## src/rtl/mul_div_seq_pkg.sv

```systemverilog
// Shared types and constants for the multi-cycle multiply/divide sequencer.
// The ALU opcodes here are also meant for the control-unit decoder.
package mul_div_pkg;

    localparam int unsigned WIDTH  = 16;
    localparam int unsigned ITER_W = 5;
    localparam int unsigned OPER_W = 6;

    typedef enum logic [1:0] {
        IDLE = 2'd0,
        MUL  = 2'd1,
        DIV  = 2'd2,
        DONE = 2'd3
    } state_t;

    localparam logic [OPER_W-1:0] OP_ADD = 6'b010000;
    localparam logic [OPER_W-1:0] OP_SUB = 6'b011000;
    localparam logic [OPER_W-1:0] OP_NOP = 6'b000000;

    localparam logic OP_MULU = 1'b0;
    localparam logic OP_DIVU = 1'b1;

endpackage

```

## src/rtl/mul_div_seq_if.sv

```systemverilog
// Request/result bundle between the execute stage and the mul/div sequencer.
interface mul_div_seq_if;
    import mul_div_pkg::*;

    logic             start;
    logic             op;
    logic [WIDTH-1:0] a;
    logic [WIDTH-1:0] b;
    logic             busy;
    logic             done;
    logic [WIDTH-1:0] res_lo;
    logic [WIDTH-1:0] res_hi;
    logic             dz;

    modport master (output start, op, a, b,
                    input  busy, done, res_lo, res_hi, dz);
    modport slave  (input  start, op, a, b,
                    output busy, done, res_lo, res_hi, dz);
endinterface

```

## src/rtl/mul_div_seq.sv

```systemverilog
// Unsigned 16x16 shift-add multiply and 16/16 restoring divide, one bit per
// cycle, borrowing the execute-stage ALU adder/subtractor for every iteration.
module mul_div_seq
    import mul_div_pkg::*;
(
    input  logic              clk,
    input  logic              rst,
    mul_div_seq_if.slave      bus,
    output logic [WIDTH-1:0]  alu_a,
    output logic [WIDTH-1:0]  alu_b,
    output logic [OPER_W-1:0] alu_oper,
    output logic              alu_wb,
    output logic              alu_cfi,
    input  logic [WIDTH-1:0]  alu_q,
    input  logic              alu_cf
);

    state_t state, state_nx;

    // opnd: multiplicand or divisor; hi/lo: {P_hi,P_lo} for MUL, {R,Q} for DIV
    logic [WIDTH-1:0]  opnd;
    logic [WIDTH-1:0]  hi;
    logic [WIDTH-1:0]  lo;
    logic [ITER_W-1:0] cnt;
    logic [WIDTH-1:0]  res_lo_q;
    logic [WIDTH-1:0]  res_hi_q;
    logic              dz_q;

    logic              accept;
    logic              div_zero;
    logic              last;
    logic [WIDTH-1:0]  div_s;
    logic              qbit;
    logic [WIDTH-1:0]  mul_hi_nx;
    logic [WIDTH-1:0]  mul_lo_nx;
    logic [WIDTH-1:0]  div_r_nx;
    logic [WIDTH-1:0]  div_q_nx;

    assign accept   = (state == IDLE) && bus.start;
    assign div_zero = (bus.op == OP_DIVU) && (bus.b == '0);
    assign last     = (cnt == ITER_W'(WIDTH - 1));

    // Iteration step; the ALU sum/difference is combinational in this cycle
    assign mul_hi_nx = lo[0] ? {alu_cf, alu_q[WIDTH-1:1]} : {1'b0, hi[WIDTH-1:1]};
    assign mul_lo_nx = lo[0] ? {alu_q[0], lo[WIDTH-1:1]}  : {hi[0], lo[WIDTH-1:1]};
    assign div_s     = {hi[WIDTH-2:0], lo[WIDTH-1]};
    // A set top bit means the shifted remainder exceeds 16 bits, so it always covers the divisor
    assign qbit      = hi[WIDTH-1] | ~alu_cf;
    assign div_r_nx  = qbit ? alu_q : div_s;
    assign div_q_nx  = {lo[WIDTH-2:0], qbit};

    always_ff @(posedge clk) begin
        if (rst) state <= IDLE;
        else     state <= state_nx;
    end

    always_comb begin
        state_nx = state;
        case (state)
            IDLE: begin
                if (bus.start) begin
                    if (bus.op == OP_MULU) state_nx = MUL;
                    else if (div_zero)     state_nx = DONE;
                    else                   state_nx = DIV;
                end
            end
            MUL:     if (last) state_nx = DONE;
            DIV:     if (last) state_nx = DONE;
            DONE:    state_nx = IDLE;
            default: state_nx = IDLE;
        endcase
    end

    always_comb begin
        bus.busy = (state != IDLE);
        bus.done = (state == DONE);
        alu_a    = '0;
        alu_b    = '0;
        alu_oper = OP_NOP;
        case (state)
            MUL: begin
                alu_a    = hi;
                alu_b    = opnd;
                alu_oper = OP_ADD;
            end
            DIV: begin
                alu_a    = div_s;
                alu_b    = opnd;
                alu_oper = OP_SUB;
            end
            default: ;
        endcase
    end

    assign alu_wb  = 1'b0;
    assign alu_cfi = 1'b0;

    always_ff @(posedge clk) begin
        if (rst) begin
            opnd     <= '0;
            hi       <= '0;
            lo       <= '0;
            cnt      <= '0;
            res_lo_q <= '0;
            res_hi_q <= '0;
            dz_q     <= 1'b0;
        end else begin
            case (state)
                IDLE: begin
                    if (accept) begin
                        dz_q <= div_zero;
                        cnt  <= '0;
                        if (div_zero) begin
                            res_lo_q <= '1;
                            res_hi_q <= bus.a;
                        end else begin
                            opnd <= (bus.op == OP_MULU) ? bus.a : bus.b;
                            hi   <= '0;
                            lo   <= (bus.op == OP_MULU) ? bus.b : bus.a;
                        end
                    end
                end
                MUL: begin
                    hi  <= mul_hi_nx;
                    lo  <= mul_lo_nx;
                    cnt <= cnt + ITER_W'(1);
                    if (last) begin
                        res_hi_q <= mul_hi_nx;
                        res_lo_q <= mul_lo_nx;
                    end
                end
                DIV: begin
                    hi  <= div_r_nx;
                    lo  <= div_q_nx;
                    cnt <= cnt + ITER_W'(1);
                    if (last) begin
                        res_hi_q <= div_r_nx;
                        res_lo_q <= div_q_nx;
                    end
                end
                default: ;
            endcase
        end
    end

    assign bus.res_lo = res_lo_q;
    assign bus.res_hi = res_hi_q;
    assign bus.dz     = dz_q;

endmodule

```

## src/flat_wrapper.sv

```systemverilog
// flat-port wrapper written by rule: the top's interface ports become plain ports
module mul_div_seq_flat import mul_div_pkg::*;
  (clk, rst, alu_a, alu_b, alu_oper, alu_wb, alu_cfi, alu_q, alu_cf, bus_start, bus_op, bus_a, bus_b, bus_busy, bus_done, bus_res_lo, bus_res_hi, bus_dz);
  mul_div_seq_if bus_i ();
  input  logic clk;
  input  logic rst;
  output logic [WIDTH-1:0] alu_a;
  output logic [WIDTH-1:0] alu_b;
  output logic [OPER_W-1:0] alu_oper;
  output logic alu_wb;
  output logic alu_cfi;
  input  logic [WIDTH-1:0] alu_q;
  input  logic alu_cf;
  input wire logic [$bits(bus_i.start)-1:0] bus_start;
  input wire logic [$bits(bus_i.op)-1:0] bus_op;
  input wire logic [$bits(bus_i.a)-1:0] bus_a;
  input wire logic [$bits(bus_i.b)-1:0] bus_b;
  output wire logic [$bits(bus_i.busy)-1:0] bus_busy;
  output wire logic [$bits(bus_i.done)-1:0] bus_done;
  output wire logic [$bits(bus_i.res_lo)-1:0] bus_res_lo;
  output wire logic [$bits(bus_i.res_hi)-1:0] bus_res_hi;
  output wire logic [$bits(bus_i.dz)-1:0] bus_dz;
  assign bus_i.start = bus_start;
  assign bus_i.op = bus_op;
  assign bus_i.a = bus_a;
  assign bus_i.b = bus_b;
  assign bus_busy = bus_i.busy;
  assign bus_done = bus_i.done;
  assign bus_res_lo = bus_i.res_lo;
  assign bus_res_hi = bus_i.res_hi;
  assign bus_dz = bus_i.dz;
  mul_div_seq u_core (.clk(clk), .rst(rst), .bus(bus_i), .alu_a(alu_a), .alu_b(alu_b), .alu_oper(alu_oper), .alu_wb(alu_wb), .alu_cfi(alu_cfi), .alu_q(alu_q), .alu_cf(alu_cf));
endmodule
```

## config.mk

```make
export PLATFORM = asap7
export DESIGN_NAME = mul_div_seq_flat
export DESIGN_NICKNAME = d
export VERILOG_FILES = /design/src/rtl/mul_div_seq_pkg.sv /design/src/rtl/mul_div_seq_if.sv /design/src/rtl/mul_div_seq.sv /design/src/flat_wrapper.sv
export SDC_FILE = /design/constraint.sdc
export NUM_CORES = 1
export LEC_CHECK = 0
export ABC_AREA = 1
export BUFFER_PORTS_ARGS = -buffer_cell BUFx4_ASAP7_75t_R
export CORE_ASPECT_RATIO = 1.5
export CORE_MARGIN = 1
export CORE_UTILIZATION = 45
export CORNER = BC
export DETAILED_ROUTE_END_ITERATION = 8
export PLACE_DENSITY = 0.69
export RECOVER_POWER = 25
export SETUP_SLACK_MARGIN = 15.0
export SYNTH_ARGS = -nofsm -noshare
export SYNTH_HDL_FRONTEND = slang
export SYNTH_SLANG_ARGS = --single-unit
```

## constraint.sdc

```tcl
# times in ps, capacitances in fF
create_clock -name clk -period 480 [get_ports clk]
set_input_delay 48 -clock clk [delete_from_list [all_inputs] [get_ports clk]]
set_output_delay 48 -clock clk [all_outputs]
set_load 2 [all_outputs]
```

Word level (Yosys, flattened, before mapping)
Cells that the tools add are included.

word-level totals
  bits in registers = 88
  latch bits = 0
  bits in writable memories = 0
  bits in read-only memories = 0
  bits of input ports = 53
  output and inout bits = 75
  logic and storage cells = 68
  memories = 0

cells by class
  add/subtract/negate cells = 1
  multiply operators = 0
  divide/modulo/power cells = 0
  magnitude comparators = 0
  equal/unequal tests = 11
  shifts and indexed selects = 0
  multiplexer cells = 31
  bitwise gates (word level) = 3
  reduce and logical (&&, ||, !) cells = 14

operator list
  cell                                                 count
  two-way mux 16 bit                                   18
  one-hot mux 16 bit (3 select lines)                  4
  one-hot mux 16 bit (2 select lines)                  1
  one-hot mux 5 bit (2 select lines)                   2
  logical NOT 16 bit                                   1
  != test 2 x 1 -> 1 bit, second input constant        5
  two-way mux 2 bit                                    3
  one-hot mux 2 bit (3 select lines)                   1
  AND reduction 2 bit                                  3
  AND reduction 3 bit                                  2
  adder 5 x 1 -> 5 bit, second input constant          1
  equality test 5 x 4 -> 1 bit, second input constant  1
  two-way mux 5 bit                                    1
  AND reduction 5 bit                                  1
  equality test 2 bit, second input constant           2
  != test 2 bit, second input constant                 2
  nonzero test 2 bit                                   2
  nonzero test 3 bit                                   1
  equality test 2 x 1 -> 1 bit, second input constant  1
  logical AND 1 bit                                    2
  logical NOT 2 bit                                    1
  NOT 1 bit                                            2
  OR reduction 2 bit                                   1
  two-way mux 1 bit                                    1
  OR 1 bit                                             1

Longest topological paths before layout
Gate-level depths: netlist of run 1.

  depth after elaboration = 6
  mapped depth = 9
  gate-level depth less buffers = 7

Least setup slack after synthesis of run 1
No wires, ideal clock.

  path type = flip-flop to output port
  start point = register u_core.state[0]
  end point = output alu_b[10]
  arrival = 181.3 ps
  required time = 432.0 ps
  slack = 250.7 ps
  stages on the path, launching flop included = 7
  buffers on the path = 2
  cells stage by stage = DFFHQNx1 > INVx2 > NOR2x1 > NOR2x2 > BUFx3 > BUFx2 > NOR2x1

between the ends
  word-level cells in the longest chain between the ends = 3
  elaborated cells on any way between the ends = 4
  classes of those cells = eq/ne: 2; mux: 1; reduce/logical: 1

RTL lines
  item                                                                 line               RTL
  start, declared                                                      mul_div_seq.sv:18  state_t state, state_nx;
  start signal, assigned                                               mul_div_seq.sv:54  else state <= state_nx;
  equality test 2 x 1 -> 1 bit or equality test 2 bit (tied branches)  mul_div_seq.sv:80  case (state)
  OR reduction 2 bit (no line) *                                       --
  two-way mux 16 bit *                                                 mul_div_seq.sv:80
  end, declared                                                        flat_wrapper.sv:8  output logic [WIDTH-1:0] alu_b;

Mark *: on every way between the ends. The rest lies on a longest branch, timed or not.

Worst setup path in the final report of run 1
  start point = register u_core.state[1]
  end point = output alu_b[0]

The elaborated chain is that of the path after synthesis.

==> impl_results.md, run 1 <==
* Total internal power at 0.000589 W
* Crit-path leading delay family: buffers and inverters
* Sequential power share at 0.347
* Die Area at 285 um2
* Final core occ at 0.530
* Global-route wire length before repair at 3460 um
* Core ar. at 215 um2
* Max-cap viol count at 0
* Cell Pwr Density at 8610 nW/um2
* GPL Wtd Cong at 0.555
* Die width at 14.1 um
* Area Overhead vs Synth at 14.9%
* Worst-Skew Late Latency at 50 ps
* Total Routing Usage GR at 0.0947
* Net switching fraction of the power at 0.398
* Synth Register Bits at 88
* Clock Path Buffers at 2
* Final setup TNS at 0 ps
* Grt M2 use at 0.216
* Maximum VDD drop at 2.77 mV
* Overflow after GRT at 0
* Worst Tran Pin Value at 233 ps
* Sw Pwr at 0.000390 W
* Hold Violations, Final at 0
* Crit path buffers/inverters at 3
* Clock Skew at 3.52 ps
* Die Y at 20.2 um
* First-pass detailed-route iteration total at 4
* Vias per Instance at 6.86
* Post-DP HPWL at 1620 um
* Clock slew at reported path FFs at 21 ps
* Filler cells at 1256
* Initial Util at 0.461
* Antenna cell count at 0
* Ys Warns at 1
* Clk pwr share at 0.245
* CP Launch Type: flop
* CTS Root Cell: BUFx4
* Slowest CP cell: DFFHQNx1
* GRT busiest layer: M2
* Gate power share at 0.407
* Post-DP Area at 111 um2
* Cell variety after synth at 24
* Register area share after synthesis at 0.259
* Tmin final at 369 ps
* IO Port Bufs at 121
* Critical path arrival at 321 ps
* Slowest cell delay on critical path at 57 ps
* Routed WL per cell at 2.09 um
* Syn_area_per_cell at 0.120 um2
* M4 usage at 0.0229
* CTS tree: done
* Vias at 7116
* Most used cell along the critical path: NOR2x2
* Total placed cells including tap cells at 1022
* Leak Pwr at 70.7 nW
* Hold WS at 31.3 ps
* Final Max Tran Viols at 0
* Worst-path maximum fanout at 69
* Setup crit end kind: output port
* Hold_buf cts at 0
* Status: finished, final reports clean
* Mapped Area at 99.0 um2
* CP Class: flop to output port
* Fin cells at 1037
* Final WL at 2170 um
* Clock sink count at 88
* Unrepaired setup endpoints after global routing: no
* Fmax at 2710 MHz
* Tcrit/Tclk final at 0.769
* GR Util M3 at 0.195
* Final setup viols at 0
* Tightest Hold Check Type: primary input to flop
* Vias in the first global route at 6639
* Num rows at 66
* Largest net degree at the start of global routing at 70
* H-Tree Depth at 3
* Critical-path cell list: INVx1, NOR2x2, NOR2x2, BUFx6f, NOR2x1, BUFx4
* # nets final at 954
* Slew margin rel. at 0.273
* Finished Cell Area at 114 um2
* Share of layout cells above drive strength 1 at 0.214
* Post-CTS setup buffer count at 0
* Post-Synthesis Cells at 824
* WP data required at 432 ps
* I/O Pins at 128
* DRC violations left at 0
* TritonCTS buffer count at 9
* Antenna Nets Post-Route at 0
* Initial DRC Count at 142
* Post-cts resize count at 0
==> through the flow <==
| stage | worst slack [ps] | total power, W |
|---|---|---|
| floorplan | 251 | 0.000679 |
| global placement | 170 | 0.000748 |
| detailed placement | 167 | 0.000750 |
| CTS | 122 | 0.000981 |
| global route | 101 | 0.00101 |
| finish | 111 | 0.000979 |
==> layout make-up <==
cell class,instances,area (um2),area share
multi-input cells,571,63.7,0.561
flip-flops and latches,88,25.7,0.226
repair buffers,134,13.7,0.120
inverters,91,4.01,0.0353
well taps,132,3.85,0.0338
clock buffers,12,2.23,0.0196
clock inverters,3,0.292,0.00256
tie cells,6,0.262,0.00231
==> power groups by stage <==
stage / Sequential, W / Clock (W) / Combinational, W
floorplan: 0.000345 / 0 / 0.000334
global placement: 0.000351 / 0 / 0.000396
detailed placement: 0.000351 / 0 / 0.000399
CTS: 0.000340 / 0.000242 / 0.000399
global route: 0.000341 / 0.000249 / 0.000417
finish: 0.000340 / 0.000240 / 0.000399
==> Yosys cell counts (all sizes together) <==
master	count	area, um2
BUF	73	5.58
OAI21	83	9.68
TIELO	1	0.0437
AOI21	101	11.8
OA211	1	0.117
OA22	2	0.292
NOR2	51	4.58
AOI22	15	2.19
OA21	1	0.102
NOR3	1	0.160
AND3	2	0.175
NAND3	84	13.5
AO21	52	4.55
AND2	35	3.06
NAND2	124	10.9
AO22	16	2.10
INV	91	4.02
AOI211	3	0.525
DFFHQN	88	25.7
==> metal layers <==
metal / part of all wire / wire length (um) / vias to the layer above
M1: - / - / 2855
M2: 0.39 / 840 / 3868
M3: 0.51 / 1110 / 315
M4: 0.069 / 149 / 78
M5: 0.034 / 73 / 0
M6: 0 / 0 / 0
M7: 0 / 0 / -
==> kinds of logic after synthesis <==
group | synth area share
AND/OR/NAND/NOR | 0.327
other | 0.000442
buffers and inverters | 0.0971
flip-flops | 0.259
AO/OA/AOI/OAI | 0.316
==> worst reg2reg max path, stage delays in order (launching register included) <==
cell and delay [ps]:
DFFHQNx1 60, INVx2 15, NAND2x1 52, NAND2x2 59, AOI21x1 18, BUFx3 47
OAI21x1 31, AOI21x1 11
==> registers in the layout, indices dropped and copies added (netlist names) <==
name / flops
u_core.bus.dz: 1
u_core.state: 2
u_core.hi: 16
u_core.lo: 16
u_core.cnt: 5
u_core.bus.res_lo: 16
u_core.bus.res_hi: 16
u_core.opnd: 16
==> path summary, 6_finish.rpt <==
path,startpoint,endpoint,slack (ps),cells after the start
setup / recovery,u_core.state[1]$_SDFFE_PP0P_,alu_b[0],111,6
hold / removal,rst,u_core.bus.res_lo[15]$_SDFFE_PP0P_,31,2
setup reg to reg,u_core.state[0]$_SDFFE_PP0P_,u_core.bus.res_hi[3]$_SDFFE_PP0P_,177,7
hold reg to reg,u_core.opnd[9]$_SDFFE_PP0P_,u_core.opnd[9]$_SDFFE_PP0P_,38,1
==> layout by cell type, fill, tap and decap left out, types with 3 or more instances in the layout <==
| cell | n |
|---|---|
| AND2x2 | 35 |
| AO21x1 | 52 |
| AO22x1 | 16 |
| AOI211x1 | 3 |
| AOI21x1 | 101 |
| AOI22x1 | 15 |
| BUFx24 | 3 |
| BUFx3 | 8 |
| BUFx4 | 129 |
| BUFx6f | 4 |
| DFFHQNx1 | 88 |
| INVx1 | 89 |
| NAND2x1 | 123 |
| NAND3x1 | 84 |
| NOR2x1 | 48 |
| NOR2x2 | 3 |
| OAI21x1 | 83 |
| TIELOx1 | 6 |
No activity file was read; power rests on OpenSTA's default activity.
==> inputs of run 2 (changes only) <==
--- a/config.mk
+++ b/config.mk
@@ -12,7 +12,7 @@
 export CORE_UTILIZATION = 45
 export CORNER = BC
 export DETAILED_ROUTE_END_ITERATION = 8
-export PLACE_DENSITY = 0.69
+export PLACE_DENSITY = 0.72
 export RECOVER_POWER = 25
 export SETUP_SLACK_MARGIN = 15.0
 export SYNTH_ARGS = -nofsm -noshare
==> constraint.sdc (replaced) <==
# times in ps, capacitances in fF
create_clock -name clk -period 310 [get_ports clk]
set_input_delay 31 -clock clk [delete_from_list [all_inputs] [get_ports clk]]
set_output_delay 31 -clock clk [all_outputs]
set_load 2 [all_outputs]
==> run 2 against run 1 <==
  * Power rose by 57%
  * Clock power rose by 62%
  * Global-route usage rose by 0.15 points
  * Sequential power rose by 53%
  * Design area rose by 0.87%
  * First-iteration DRC count fell by 16%
  * Critical path depth fell by 1
  * Sequential share of layout area fell by 0.19 points
  * Count of clock-buffer cells in the layout rose by 3
  * Largest cell class unchanged
  * Die area did not move
  * Worst setup slack got worse by 100 ps
==> impl_results.md, run 2 (synthesis gave the netlist of run 1 again) <==
* Status: finished, final reports clean
* Fmax at 3310 MHz
* Commonest non-fill, non-tap cell in the layout: BUFx4
* Max-cap viol count at 0
* Clock Path Buffers at 2
* Final WL at 2200 um
* Final setup viols at 0
* Clock slew at reported path FFs at 22 ps
* Die Area at 285 um2
* Filler cells at 1175
* Vias in the first global route at 6655
* Final setup TNS at 0 ps
* Cell Pwr Density at 13400 nW/um2
* Antenna Nets Post-Route at 0
* I/O Pins at 128
* RR Startpoint: u_core.state[0]$_SDFFE_PP0P_
* Min-delay src: bus_a[15]
* Sequential cell area at 25.7 um2
* Routed WL per cell at 2.10 um
* GPL Wtd Cong at 0.562
* Critical path arrival at 272 ps
* Reg-to-reg slack, setup at 37 ps
* IO Port Bufs at 121
* Slowest cell delay on critical path at 58 ps
* Worst-Skew Late Latency at 51 ps
* First-pass detailed-route iteration total at 3
* Clock sink count at 88
* CP Class: flop to output port
* Footprint of the multi-input gates at 63.7 um2
* Hold Path Cell Cnt at 4
* Hold_buf cts at 0
* Unrepaired setup endpoints after global routing: no
* Tightest Hold Check Type: primary input to flop
* Hold Violations, Final at 0
* Vias at 7117
* # nets final at 962
* Most frequent cells in the layout: BUFx4 (130), NAND2x1 (123), AOI21x1 (101), INVx1 (88), DFFHQNx1 (88)
* Final Worst Setup Slack at 7.50 ps
* Initial DRC Count at 119
* Final Max Tran Viols at 0
* Worst-path maximum fanout at 50
* Critical-path cell list: INVx2, NOR2x1, BUFx4f, AO22x1, BUFx4
* DRC violations left at 0
* Worst reg-to-reg path cell count at 5
* Area Overhead vs Synth at 15.9%
* Crit-path leading delay family: buffers and inverters
* Tmin final at 303 ps
* Total Routing Usage GR at 0.0962
* Overflow after GRT at 0
* Share of layout cells above drive strength 1 at 0.222
* H-Tree Depth at 3
* Setup WS pre-CTS at 74.0 ps
* CTS Root Cell: BUFx4
* Final Total Pwr at 0.00154 W
* Core ar. at 215 um2
* Global-route wire length before repair at 3450 um
* Slowest CP cell: DFFHQNx1
* Hold endpoint: u_core.opnd[15]$_SDFFE_PP0P_
* Maximum VDD drop at 3.57 mV
* TritonCTS buffer count at 9
* R2R Path End: u_core.hi[7]$_SDFFE_PP0P_
* Crit path buffers/inverters at 3
* WP data required at 279 ps
* Num rows at 66
* CTS tree: done
* Post-DP HPWL at 1660 um
* Vias per Instance at 6.80
* CP Launch Type: flop
* Antenna cell count at 0
* Slew margin rel. at 0.225
* Setup crit end kind: output port
* Tcrit/Tclk final at 0.976
* Die Y at 20.2 um
* Worst Tran Pin Value at 248 ps
* Initial Util at 0.461
* Die width at 14.1 um
* Clock Skew at 3.63 ps
* Leak Pwr at 71.6 nW
* Largest net degree at the start of global routing at 54
==> run 2: cell types whose count changed in the layout (fill, tap and decap cells not counted), sizes merged <==
cell  change
BUF      +11
INV       -2
==> run 2: layout make-up <==
| class | count | share of cell area |
|---|---|---|
| inverters | 91 | 0.0351 |
| clock inverters | 1 | 0.000635 |
| repair buffers | 142 | 0.127 |
| tie cells | 6 | 0.00229 |
| multi-input cells | 571 | 0.555 |
| well taps | 132 | 0.0336 |
| flip-flops and latches | 88 | 0.224 |
| clock buffers | 15 | 0.0228 |
==> run 2: worst register-to-register path, stage by stage (launching register included) <==
cell and delay [ps]:
DFFHQNx1 60, AND3x1 36, OAI21x1 14, BUFx2 92, NAND3x1 58, AOI21x1 10
==> run 2: report_power, final <==
group	internal (W)	switching (W)	leakage (nW)
Sequential	0.000495	0.0000246	14.4
Combinational	0.000212	0.000416	54.8
Clock	0.000229	0.000160	2.42
Total	0.000937	0.000601	71.6
==> run 2: metrics by stage <==
stage	instances	hold slack, ps	utilization	area, um2
2_1_floorplan	829	36.5	-	99.2
3_3_place_gp	1030	37.3	0.522	112
3_5_place_dp	1030	37.6	0.522	112
4_1_cts	1046	12.6	0.535	115
5_1_grt	1046	11.3	0.535	115
6_report	1046	13.6	0.535	115
==> run 2: worst max-delay path by stage <==
stage / depth (start not counted) / to / from / slack [ps]
2_1_floorplan: 6 / alu_b[10] / u_core.state[0]$_SDFFE_PP0P_ / 98
3_3_place_gp: 5 / alu_a[8] / u_core.state[0]$_SDFFE_PP0P_ / 75
3_5_place_dp: 5 / alu_a[9] / u_core.state[0]$_SDFFE_PP0P_ / 74
4_1_cts: 5 / alu_a[9] / u_core.state[0]$_SDFFE_PP0P_ / 17
5_1_grt: 5 / alu_a[8] / u_core.state[0]$_SDFFE_PP0P_ / 15
6_report: 5 / alu_a[12] / u_core.state[0]$_SDFFE_PP0P_ / 7
==> run 2: timing repair <==
action                                  4_1_cts  5_1_grt
endpoints found under the setup margin        0       17
setup buffers                                 0        0
resized for setup                             0        2
==> run 2: routing by layer <==
layer  GRT usage  up-vias  wire (um)
M1             -     2872          -
M5        0.0437        2        127
M7             0        -          0
M3         0.196      323       1120
M4        0.0195       97        150
M6             0        0          0
M2         0.209     3823        800
==> inputs of run 3 (changes only) <==
--- a/config.mk
+++ b/config.mk
@@ -9,11 +9,10 @@
 export BUFFER_PORTS_ARGS = -buffer_cell BUFx4_ASAP7_75t_R
 export CORE_ASPECT_RATIO = 1.5
 export CORE_MARGIN = 1
-export CORE_UTILIZATION = 45
+export CORE_UTILIZATION = 60
 export CORNER = BC
 export DETAILED_ROUTE_END_ITERATION = 8
-export PLACE_DENSITY = 0.72
-export RECOVER_POWER = 25
+export PLACE_DENSITY = 0.87
 export SETUP_SLACK_MARGIN = 15.0
 export SYNTH_ARGS = -nofsm -noshare
 export SYNTH_HDL_FRONTEND = slang
==> constraint.sdc (replaced) <==
# times in ps, capacitances in fF
create_clock -name clk -period 365 [get_ports clk]
set_input_delay 36.5 -clock clk [delete_from_list [all_inputs] [get_ports clk]]
set_output_delay 36.5 -clock clk [all_outputs]
set_load 2 [all_outputs]
==> run 3 against run 2 <==
  * Sequential cell count is the same
  * Critical path type unchanged
  * Clock power down 34%
  * Die area shrank 22%
  * Largest cell class unchanged
==> impl_results.md, run 3 (synthesis gave the netlist of run 1 again) <==
* Status: finished, final reports clean
* Core ar. at 160 um2
* Cell Pwr Density at 10900 nW/um2
* Final setup TNS at 0 ps
* Overflow after GRT at 0
* # nets final at 955
* Unrepaired setup endpoints after global routing: no
* CTS Root Cell: BUFx4
* Die Area at 221 um2
* Worst-path maximum fanout at 52
* Final WL at 2020 um
* Tightest Hold Check Type: primary input to flop
* Post-cts resize count at 0
* Final Worst Setup Slack at 28.9 ps
* Initial Util at 0.617
* Setup crit end kind: output port
* Initial DRC Count at 99
* Clock Skew at 3.17 ps
* Clock Path Buffers at 2
* Post-DP HPWL at 1510 um
* Slowest CP cell: DFFHQNx1
* Finished Cell Area at 113 um2
* Footprint of the multi-input gates at 63.7 um2
* Leak Pwr at 70.2 nW
* Tmin final at 336 ps
* Clock sink count at 88
* Slowest cell delay on critical path at 58 ps
* Critical path arrival at 300 ps
* Largest net degree at the start of global routing at 70
* M4 Wirelength at 203 um
* Hold Violations, Final at 0
* IO Port Bufs at 121
* Slew margin rel. at 0.468
* Crit-path leading delay family: buffers and inverters
* Gate power share at 0.430
* First-pass detailed-route iteration total at 4
* Sequential power share at 0.360
* Die Y at 17.7 um
* Routed WL per cell at 1.98 um
* Final Max Tran Viols at 0
* Area Overhead vs Synth at 13.9%
* Maximum VDD drop at 5.98 mV
* Hold_buf cts at 0
* Worst Tran Pin Value at 170 ps
* Net switching fraction of the power at 0.408
* Clock slew at reported path FFs at 22 ps
* Vias at 7156
* Global-route wire length before repair at 3270 um
* Vias in the first global route at 6883
* Antenna Nets Post-Route at 0
* Fmax at 2980 MHz
* Die width at 12.5 um
* Post-DP Area at 111 um2
* I/O Pins at 128
* Tcrit/Tclk final at 0.921
* Max-cap viol count at 0
* WL M3 at 1050 um
* Antenna cell count at 0
* DRC violations left at 0
* Most frequent cells in the layout: BUFx4 (130), NAND2x1 (123), AOI21x1 (101), INVx1 (88), DFFHQNx1 (88)
* GPL Wtd Cong at 0.580
* Total internal power at 0.000727 W
* Hold WS at 22.9 ps
* H-Tree Depth at 3
* Clk pwr share at 0.210
* Num rows at 57
* Sequential cell area at 25.7 um2
* Post-CTS setup buffer count at 0
* Commonest non-fill, non-tap cell in the layout: BUFx4
* CP Launch Type: flop
* Total Routing Usage GR at 0.113
* Vias per Instance at 7.01
* Filler cells at 926
* Critical-path cell list: INVx2, NAND2x1, NAND2x2, BUFx3, BUFx4
* Crit path buffers/inverters at 3
* Sw Pwr at 0.000500 W
* Setup WS pre-CTS at 88.9 ps
* Worst-Skew Late Latency at 48 ps
* Share of layout cells above drive strength 1 at 0.217
* Final setup viols at 0
* CP Class: flop to output port
* WP data required at 329 ps
* Routed length on M2 at 678 um
* CTS tree: done
* TritonCTS buffer count at 9
* Final Total Pwr at 0.00123 W
==> run 3: power groups by stage <==
| stage | logic (W) | clock network, W | registers (W) |
|---|---|---|---|
| 5_1_grt | 0.000549 | 0.000268 | 0.000444 |
| 2_1_floorplan | 0.000439 | 0 | 0.000454 |
| 3_3_place_gp | 0.000521 | 0 | 0.000456 |
| 6_report | 0.000527 | 0.000257 | 0.000442 |
| 4_1_cts | 0.000526 | 0.000259 | 0.000442 |
| 3_5_place_dp | 0.000525 | 0 | 0.000457 |
==> run 3: area by class of cell <==
type,instances,area share
Tie cell,6,0.00233
Inverter,91,0.0357
Tap cell,114,0.0295
Multi-Input combinational cell,571,0.565
Clock inverter,3,0.00220
Clock buffer,13,0.0154
Timing Repair Buffer,135,0.122
Sequential cell,88,0.227
==> run 3: tightest hold or removal path, stage by stage <==
cell and delay [ps]:
BUFx4 17, AO21x1 16, OAI21x1 9, AOI21x1 6
==> run 3: per-layer routing <==
| layer | vias to the layer above | share of wire | GRT usage |
|---|---|---|---|
| M1 | 2858 | - | - |
| M5 | 0 | 0.046 | 0.0390 |
| M2 | 3814 | 0.34 | 0.244 |
| M7 | - | 0 | 0 |
| M4 | 92 | 0.10 | 0.0266 |
| M6 | 0 | 0 | 0 |
| M3 | 392 | 0.52 | 0.238 |
==> run 3: final timing paths <==
| path | startpoint | end | slack, ps | cells past startpoint |
|---|---|---|---|---|
| worst max-delay path | u_core.state[0]$_SDFFE_PP0P_ | alu_oper[4] | 29 | 5 |
| worst min-delay path | bus_a[5] | u_core.opnd[5]$_SDFFE_PP0P_ | 23 | 4 |
| worst min register to register | u_core.opnd[8]$_SDFFE_PP0P_ | u_core.opnd[8]$_SDFFE_PP0P_ | 38 | 1 |
| worst max register to register | u_core.state[0]$_SDFFE_PP0P_ | u_core.lo[5]$_SDFFE_PP0P_ | 79 | 8 |
==> run 3: stage by stage <==
stage,util,std cells
3_3_place_gp,0.691,1005
3_5_place_dp,0.691,1005
2_1_floorplan,-,829
6_report,0.703,1021
5_1_grt,0.703,1021
4_1_cts,0.703,1021
